## config.mk

```make
export PLATFORM = asap7
export DESIGN_NAME = instr_fetch_queue
export DESIGN_NICKNAME = d
export VERILOG_FILES = /design/src/rtl/instr_fetch_queue.sv
export SDC_FILE = /design/constraint.sdc
export NUM_CORES = 1
export LEC_CHECK = 0
export ABC_AREA = 0
export BUFFER_PORTS_ARGS = -buffer_cell BUFx2_ASAP7_75t_R
export CORE_ASPECT_RATIO = 2
export CORE_MARGIN = 1
export CORE_UTILIZATION = 41
export CORNER = TC
export DETAILED_ROUTE_END_ITERATION = 6
export PLACE_DENSITY_LB_ADDON = 0.2
export SYNTH_ARGS = -nofsm -noshare
export SYNTH_HDL_FRONTEND = slang
export SYNTH_SLANG_ARGS = --single-unit
```

## constraint.sdc

```tcl
# times in ps, capacitances in fF
create_clock -name CLK -period 390 [get_ports CLK]
set_input_delay 78 -clock CLK [delete_from_list [all_inputs] [get_ports CLK]]
set_output_delay 78 -clock CLK [all_outputs]
set_load 2 [all_outputs]
```

## src/rtl/instr_fetch_queue.sv

```systemverilog
// Instruction fetch front end: owns the fetch PC, issues one-outstanding requests to
// instruction memory and buffers returned words with their PCs for decode.
module instr_fetch_queue #(
  parameter int          DEPTH   = 4,
  parameter logic [31:0] PC_STEP = 32'd4
) (
  input  logic                     CLK,
  input  logic                     RESET,
  input  logic [31:0]              startPC,
  output logic                     imem_req,
  output logic [31:0]              imem_addr,
  input  logic                     imem_ack,
  input  logic [31:0]              imem_data,
  output logic [31:0]              instr,
  output logic [31:0]              instr_pc,
  output logic                     instr_valid,
  input  logic                     instr_ready,
  input  logic                     redirect,
  input  logic [31:0]              redirect_pc,
  output logic [$clog2(DEPTH):0]   queue_count
);

  localparam int AW = $clog2(DEPTH);
  localparam int CW = AW + 1;
  localparam logic [CW-1:0] DEPTH_C = CW'(DEPTH);

  typedef enum logic [1:0] {S_BOOT, S_IDLE, S_REQ, S_DRAIN} state_e;

  state_e          state_q, state_d;
  logic [31:0]     fetch_pc_q, fetch_pc_d;
  logic [AW-1:0]   wr_ptr_q, wr_ptr_d;
  logic [AW-1:0]   rd_ptr_q, rd_ptr_d;
  logic [CW-1:0]   count_q, count_d;
  logic [31:0]     data_mem_q [DEPTH];
  logic [31:0]     data_mem_d [DEPTH];
  logic [31:0]     pc_mem_q [DEPTH];
  logic [31:0]     pc_mem_d [DEPTH];
  logic            imem_req_q, imem_req_d;
  logic [31:0]     imem_addr_q, imem_addr_d;
  logic [31:0]     instr_q, instr_d;
  logic [31:0]     instr_pc_q, instr_pc_d;
  logic            instr_valid_q, instr_valid_d;
  logic            enq;
  logic            deq;
  logic            flush;

  // Redirect outranks both queue operations; a head handshake in that cycle still completes.
  assign enq   = (state_q == S_REQ) && imem_ack && !redirect;
  assign flush = redirect && (state_q != S_BOOT);
  assign deq   = instr_valid_q && instr_ready;

  // Queue bookkeeping: circular buffer of {word, pc}, pointers wrap mod DEPTH.
  always_comb begin
    wr_ptr_d   = wr_ptr_q;
    rd_ptr_d   = rd_ptr_q;
    count_d    = count_q;
    data_mem_d = data_mem_q;
    pc_mem_d   = pc_mem_q;
    if (flush) begin
      wr_ptr_d = '0;
      rd_ptr_d = '0;
      count_d  = '0;
    end else begin
      if (enq) begin
        data_mem_d[wr_ptr_q] = imem_data;
        pc_mem_d[wr_ptr_q]   = fetch_pc_q;
        wr_ptr_d             = wr_ptr_q + AW'(1);
      end else begin
        wr_ptr_d = wr_ptr_q;
      end
      if (deq) begin
        rd_ptr_d = rd_ptr_q + AW'(1);
      end else begin
        rd_ptr_d = rd_ptr_q;
      end
      count_d = count_q + CW'(enq) - CW'(deq);
    end
  end

  // Fetch FSM next state, fetch PC and the Moore request/address outputs.
  always_comb begin
    state_d    = state_q;
    fetch_pc_d = fetch_pc_q;
    case (state_q)
      S_BOOT: begin
        state_d    = S_IDLE;
        fetch_pc_d = redirect ? redirect_pc : startPC;
      end
      S_IDLE: begin
        if (redirect) begin
          fetch_pc_d = redirect_pc;
          state_d    = S_IDLE;
        end else begin
          state_d = (count_q < DEPTH_C) ? S_REQ : S_IDLE;
        end
      end
      S_REQ: begin
        if (redirect) begin
          fetch_pc_d = redirect_pc;
          state_d    = imem_ack ? S_REQ : S_DRAIN;
        end else if (imem_ack) begin
          fetch_pc_d = fetch_pc_q + PC_STEP;
          state_d    = (count_d < DEPTH_C) ? S_REQ : S_IDLE;
        end else begin
          state_d = S_REQ;
        end
      end
      S_DRAIN: begin
        // The abandoned address stays on the bus until memory answers; its data is dropped.
        fetch_pc_d = redirect ? redirect_pc : fetch_pc_q;
        state_d    = imem_ack ? S_IDLE : S_DRAIN;
      end
      default: begin
        state_d    = S_BOOT;
        fetch_pc_d = fetch_pc_q;
      end
    endcase
    imem_req_d    = (state_d == S_REQ) || (state_d == S_DRAIN);
    imem_addr_d   = (state_d == S_REQ) ? fetch_pc_d : imem_addr_q;
    instr_valid_d = (count_d != '0);
    instr_d       = data_mem_d[rd_ptr_d];
    instr_pc_d    = pc_mem_d[rd_ptr_d];
  end

  // State, queue and registered output flops.
  always_ff @(posedge CLK or negedge RESET) begin
    if (!RESET) begin
      state_q       <= S_BOOT;
      fetch_pc_q    <= 32'd0;
      wr_ptr_q      <= '0;
      rd_ptr_q      <= '0;
      count_q       <= '0;
      data_mem_q    <= '{default: 32'd0};
      pc_mem_q      <= '{default: 32'd0};
      imem_req_q    <= 1'b0;
      imem_addr_q   <= 32'd0;
      instr_q       <= 32'd0;
      instr_pc_q    <= 32'd0;
      instr_valid_q <= 1'b0;
    end else begin
      state_q       <= state_d;
      fetch_pc_q    <= fetch_pc_d;
      wr_ptr_q      <= wr_ptr_d;
      rd_ptr_q      <= rd_ptr_d;
      count_q       <= count_d;
      data_mem_q    <= data_mem_d;
      pc_mem_q      <= pc_mem_d;
      imem_req_q    <= imem_req_d;
      imem_addr_q   <= imem_addr_d;
      instr_q       <= instr_d;
      instr_pc_q    <= instr_pc_d;
      instr_valid_q <= instr_valid_d;
    end
  end

  assign imem_req    = imem_req_q;
  assign imem_addr   = imem_addr_q;
  assign instr       = instr_q;
  assign instr_pc    = instr_pc_q;
  assign instr_valid = instr_valid_q;
  assign queue_count = count_q;

endmodule

```

==> results of run 1 <==
layer usage:
metal	track usage, %	vias up
M1	-	7877
M2	23.29	12990
M3	24.32	1517
M4	2.027	144
M5	2.093	0
M6	0	0
M7	0	-
synth_stat cells, drive strengths merged (11+ instances only):
cell type	number	area, um^2
OA21	235	23.98
XOR2	17	2.726
OA211	117	13.65
AND2	45	3.995
OA31	33	7.217
NAND2	67	5.861
DFFASRHQN	394	149.4
INV	253	11.11
OR4	43	4.403
AND3	106	9.273
AO221	70	10.21
OR3	123	10.77
AOI211	32	5.599
AO21	110	9.623
OR5	11	1.283
NOR2	60	5.249
BUF	215	16.21
AOI21	71	8.281
through the flow:
stage / total power, W / area, um^2 / setup WS (ps) / hold WS, ps / utilization [%]
after detailed placement: 0.003814 / 347.5 / 4.060 / 56.13 / 47.14
after global placement: 0.003793 / 347.5 / 9.186 / 55.32 / 47.14
after global routing: 0.004774 / 355.7 / 6.603 / 0.4784 / 48.26
after floorplan: 0.003312 / 322.7 / 23.00 / 53.90 / -
final: 0.004620 / 355.7 / 12.83 / 4.648 / 48.26
after CTS: 0.004643 / 355.7 / 13.05 / 0.6688 / 48.26
layout make-up:
class                      instances  area [um^2]  area share, %
tie                              394        17.23          4.845
clock buffer                      31        7.625          2.144
inverter                         253        11.15          3.136
tap                              284        8.281          2.328
timing repair buffer             374        32.69          9.190
sequential                       394        149.4          41.99
multi-input combinational       1192        128.7          36.19
clock inverter                     6       0.6124         0.1722
power by group through the flow:
| stage | clock (W) | combinational, W | sequential [W] |
|---|---|---|---|
| floorplan | 0 | 0.00162 | 0.00170 |
| global placement | 0 | 0.00205 | 0.00174 |
| detailed placement | 0 | 0.00207 | 0.00175 |
| CTS | 0.000850 | 0.00208 | 0.00172 |
| global route | 0.000879 | 0.00217 | 0.00173 |
| finish | 0.000836 | 0.00207 | 0.00171 |
cells in the final DEF, fill, tap and decap left out, types with 5 or more instances in the layout:
cell type | Yosys | layout
DFFASRHQNx1 | 394 | 394
AOI211x1 | 32 | 32
OA31x2 | 33 | 33
NOR2x1 | 60 | 60
BUFx6f | 5 | 34
AO221x1 | 70 | 70
AND3x1 | 106 | 106
BUFx2 | 200 | 205
AOI21x1 | 71 | 71
OR3x1 | 122 | 122
OR2x2 | 6 | 6
AND5x1 | 6 | 6
BUFx3 | 9 | 132
OR5x1 | 11 | 11
XOR2x2 | 17 | 17
AND4x1 | 10 | 10
OA211x2 | 117 | 117
BUFx10 | 0 | 10
BUFx16f | 0 | 18
INVx1 | 251 | 249
OR4x1 | 42 | 42
AND2x2 | 44 | 44
OA21x2 | 235 | 235
OAI21x1 | 9 | 9
TIEHIx1 | 1 | 394
INVx3 | 1 | 5
BUFx8 | 0 | 6
NAND2x1 | 67 | 67
XNOR2x2 | 8 | 8
AO21x1 | 110 | 110
sequential cells by signal (all words and copies together) (netlist names):
register and count:
data_mem_q 128, pc_mem_q 128, fetch_pc_q 32, imem_addr 32
instr 32, instr_pc 32, queue_count 3, rd_ptr_q 2
wr_ptr_q 2, imem_req 1, instr_valid 1, state_q 1
worst max-delay path: stages (launching register included):
cell and delay [ps]:
DFFASRHQNx1 74, OR5x1 67, OR4x2 66, OR5x1 56, XOR2x2 38, AO221x1 31
OA21x2 25
worst paths after layout:
path	startpoint	to	slack, ps	depth (start not counted)
min in group CLK	redirect_pc[8]	fetch_pc_q[8]	7	3
worst min register to register	pc_mem_q[69]	pc_mem_q[69]	55	1
worst min-delay path	RESET	pc_mem_q[104]	5	2
worst max-delay path	fetch_pc_q[4]	imem_addr[31]	13	6
worst max register to register	fetch_pc_q[4]	imem_addr[31]	13	6
max in group asynchronous	RESET	instr[19]	275	2
cells by family after synthesis:
kind of cell           Yosys count  share of synthesized area [%]
other                            1                        0.01432
XOR/XNOR                        25                          1.313
AND/OR/NAND/NOR                480                          14.26
flip-flops                     394                          48.90
buffers and inverters          468                          8.945
AO/OA/AOI/OAI                  687                          26.57
==> metrics.csv, run 1 <==
metric,value,unit
Starting Density,41.44,%
Clock Latency Late Sink,95,ps
"IR drop worst, VDD",5.192,mV
DRC Markers,0,
Fillers,3748,
Most used DFF post-synth,DFFASRHQNx1,
vias per cell,7.694,
FP Rows,142,
P per Cell Area,12990,nW/um^2
crit path launch type,flip-flop,
Seq cells post-synth,394,
internal cell power,0.002998,W
RSZ-0062 raised after global routing,no,
M3 routed WL,4264,um
Finished Layout Cells,2928,
hold_buf cts,0,
TritonRoute pass-1 iters,6,
WL final,7893,um
Leak Pwr,271.9,nW
WL M2,2680,um
fmax,2651,MHz
largest net degree at the start of global routing,107,
clock group share of total power,18.1,%
maximum root-to-sink buffer count,3,
Die ar.,864.8,um^2
Worst-Margin Slew,305.1,ps
placed cell count,2891,
Crit. End Element,flip-flop,
vias,22530,
syn avg cell area,0.1486,um^2
share of power burned in registers,37.1,%
CTS sink count,394,
sw power,0.001623,W
CORE AREA,737.0,um^2
clock root cell,BUFx8,
sequential share of the synthesized area,48.90,%
hpwl dp,5310,um
Tcrit/Tclk final,96.71,%
gr ovfl total,0,
routed wl M4,744,um
H-tree level count,1,
Final Hold Fails,0,
WL/cell,2.696,um
Rel. slew slack,4.666,%
fin nets,2731,
arrival time worst endpoint,452,ps
proportion of layout cells with a drive suffix above 1,33.25,%
Comb power frac,44.8,%
Final Setup Violations,0,
Placer Congestion,0.5624,
GRT Total Usage,10.70,%
Layout Skew,11.30,ps
Antenna diodes,0,
Setup Crit Path Kind,reg2reg,
Tmin final,377.2,ps
CP max FO,8,
"Slew Viols, Final",0,
die height,40.60,um
Switching Fraction,35.12,%
total negative slack,0,ps
drt initial violations,677,
Top Metal Used,M5,
status,"complete, no violations",
Port Buf Inserts,201,
CTS tree,built,
Required @ worst endpoint,465,ps
Horiz. Die Dim,21.30,um
async set-or-reset flop fraction in the synthesized netlist,100.0,%
Post-DRT Antenna Nets,0,
num ports,202,
number of distinct library cells after synthesis,38,
worst hold-check path type,in2async,
Area Growth Syn to Fin,16.44,%
vias in the first global route,20650,
max-cap violations,0,
post-CTS sizing,0,
first-pass GRT wire length,11860,um
Synth Cell Area,305.5,um^2
Syn Inst Count,2055,
Ys Warns,1,
postcts setup bufs,0,
TritonCTS buffer count,21,
"Reg clk slew, reported paths",21,ps
No activity file was read; power rests on OpenSTA's default activity.
==> run 2: changes to the inputs <==
CORE_UTILIZATION = 60   (was 41)
==> run 2 against run 1 <==
Against the previous run:
- maximum frequency is 0.47% lower
- die area is 30% lower
- sequential cell count is the same
- clock-buffer cell count fell by 4
- routed wire length decreased by 7.1%
- via count is 0.68% higher
- combinational power about the same
- sequential power hardly changed
- global-route usage rose by 3.6 points
- sequential share of layout area increased by 0.33 points
- clock power down 4.7%
- core utilization is 22 points higher
- critical path type unchanged
- critical endpoint is now instr[17]
==> metrics.csv, run 2 (synthesis gave the netlist of run 1 again) <==
metric,value,unit,change
Horiz. Die Dim,17.95,um,-16%
CTS tree,built,,
"delay-heaviest family, CP",compound AO/OA/AOI/OAI gates,,
Reg2Reg Depth,8,,+2
vias in the first global route,21210,,+2.7%
Tcrit/Tclk final,97.17,%,+0.46 points
GRT Total Usage,14.25,%,+3.6 points
worst hold-check path type,in2async,,
Clock Latency Late Sink,93,ps,-3 ps
vias per cell,7.934,,+3.1%
M3 routed WL,4073,um,-4.5%
CORE AREA,501.5,um^2,-32%
crit path launch type,flip-flop,,
worst r2r src,state_q[0],,
Final Hold Fails,0,,unchanged
WL/cell,2.565,um,-4.9%
fmax,2639,MHz,-0.47%
Worst Setup EP,instr[17],,
total negative slack,0,ps,unchanged
Overall Power,0.004549,W,-1.5%
CP Launch Point,state_q[0],,
DRC Markers,0,,unchanged
Area Growth Syn to Fin,15.53,%,
P per Cell Area,12890,nW/um^2,-0.76%
final cell utilization of the core,70.36,%,+22 points
WL M2,2141,um,-20%
arrival time worst endpoint,461,ps,+9 ps
WL final,7332,um,-7.1%
hpwl dp,5002,um,-5.8%
Required @ worst endpoint,472,ps,+7 ps
clock root cell,BUFx8,,
first-pass GRT wire length,11360,um,-4.2%
Setup Crit Path Kind,reg2reg,,
num ports,202,,unchanged
Crit. End Element,flip-flop,,
Finished Layout Cells,2859,,-2.4%
Worst path depth,8,,+2
"Reg clk slew, reported paths",19,ps,-2 ps
Critical Path Max Stage Delay,82,ps,+8 ps
gr ovfl total,0,,unchanged
"Slew Viols, Final",0,,unchanged
Final Setup Violations,0,,unchanged
Antenna diodes,0,,unchanged
proportion of layout cells with a drive suffix above 1,32.76,%,-0.48 points
CP max stage cell,DFFASRHQNx1,,
maximum root-to-sink buffer count,3,,unchanged
H-tree level count,1,,unchanged
TritonCTS buffer count,19,,-9.5%
Rel. slew slack,47.78,%,+43 points
vias,22680,,+0.68%
CP max FO,11,,+3
"IR drop worst, VDD",7.488,mV,+44%
Post-DRT Antenna Nets,0,,unchanged
routed wl M4,905,um,+22%
max-cap violations,0,,unchanged
r2r setup slk,11,ps,-2 ps
Fillers,2576,,-31%
Largest regs,"data_mem_q (128), pc_mem_q (128)",,
status,"complete, no violations",,
fin nets,2714,,-0.62%
Layout Skew,9.671,ps,-1.626 ps
worst path cell trace,INVx2 -> OR5x1 -> BUFx6f -> BUFx3 -> OR3x1 -> OA211x2 -> AO221x1 -> OA31x2,,
Tmin final,379.0,ps,+1.778 ps
CTS sink count,394,,unchanged
Port Buf Inserts,201,,unchanged
Leak Pwr,269.3,nW,-0.95%
die height,33.91,um,-16%
most frequent cells in the layout,"DFFASRHQNx1 (394), TIEHIx1 (394), INVx1 (249), OA21x2 (235), BUFx2 (202)",,
Starting Density,60.91,%,+19 points
Worst R2R End,instr[17],,
Placer Congestion,0.5866,,+4.3%
TritonRoute pass-1 iters,4,,-2
Die ar.,608.8,um^2,-30%
Worst-Margin Slew,167.1,ps,-138.0 ps
RSZ-0062 raised after global routing,no,,
largest net degree at the start of global routing,68,,-36%
FP Rows,117,,-18%
Crit path buffers/inverters,3,,+3
placed cell count,2825,,-2.3%
drt initial violations,682,,+0.74%
[run 2: changes by cell type in the layout (fill, tap and decap cells not counted), sizes merged]
cell | before | now
BUF | 405 | 386
INV | 259 | 257
CKINVDC | 0 | 2
[run 2: repair_timing]
item | 4_1_cts | 5_1_grt
setup buffers | 0 | 0
gates resized for setup | 0 | 0
hold buffers | 1 | 0
hold endpoints to repair | 24 | 0
[run 2: worst min path at each step]
stage | from | endpoint | slack [ps] | depth (start not counted)
after floorplan | pc_mem_q[69] | pc_mem_q[69] | 54 | 1
after detailed placement | pc_mem_q[71] | pc_mem_q[71] | 56 | 1
after global routing | redirect_pc[8] | fetch_pc_q[8] | 3 | 3
after global placement | pc_mem_q[71] | pc_mem_q[71] | 55 | 1
final | RESET | instr[9] | 4 | 2
after CTS | redirect_pc[0] | fetch_pc_q[0] | 4 | 2
[run 2: power by group]
part	switching [W]	internal, W	leakage, nW	total [W]
clock	0.000409	0.000388	11.6	0.000797
sequential	0.000155	0.00155	72.7	0.00171
combinational	0.00104	0.00101	185	0.00205
total	0.00160	0.00295	269	0.00455
[run 2: routing by layer]
layer | part of all wire, % | up-vias | global-route usage [%]
M3 | 56 | 1978 | 33.20
M1 | - | 7841 | -
M6 | 0 | 0 | 0
M4 | 12 | 156 | 2.474
M7 | 0 | - | 0
M2 | 29 | 12710 | 30.41
M5 | 2.9 | 0 | 2.864
[run 2: worst reg2reg max path, stage by stage (launching register included)]
cell and delay, ps:
DFFASRHQNx1 82, INVx2 32, OR5x1 57, BUFx6f 25, BUFx3 38, OR3x1 37
OA211x2 38, AO221x1 34, OA31x2 29
[run 2: metrics by stage]
step	setup slack (ps)	hold slack (ps)	instance area, um^2
after floorplan	23.00	53.90	322.7
after global placement	15.60	54.93	344.8
after detailed placement	7.972	55.80	344.8
after CTS	16.65	3.636	352.9
after global routing	3.370	2.579	352.9
final	11.05	4.215	352.9
[run 2: area by class of cell]
cell class | count | area (um^2) | share of cell area [%]
Sequential cell | 394 | 149.4 | 42.32
Inverter | 253 | 11.15 | 3.161
Multi-Input combinational cell | 1192 | 128.7 | 36.48
Tap cell | 234 | 6.823 | 1.934
Tie cell | 394 | 17.23 | 4.884
Timing Repair Buffer | 359 | 31.54 | 8.937
Clock inverter | 6 | 0.9769 | 0.2768
Clock buffer | 27 | 7.071 | 2.004
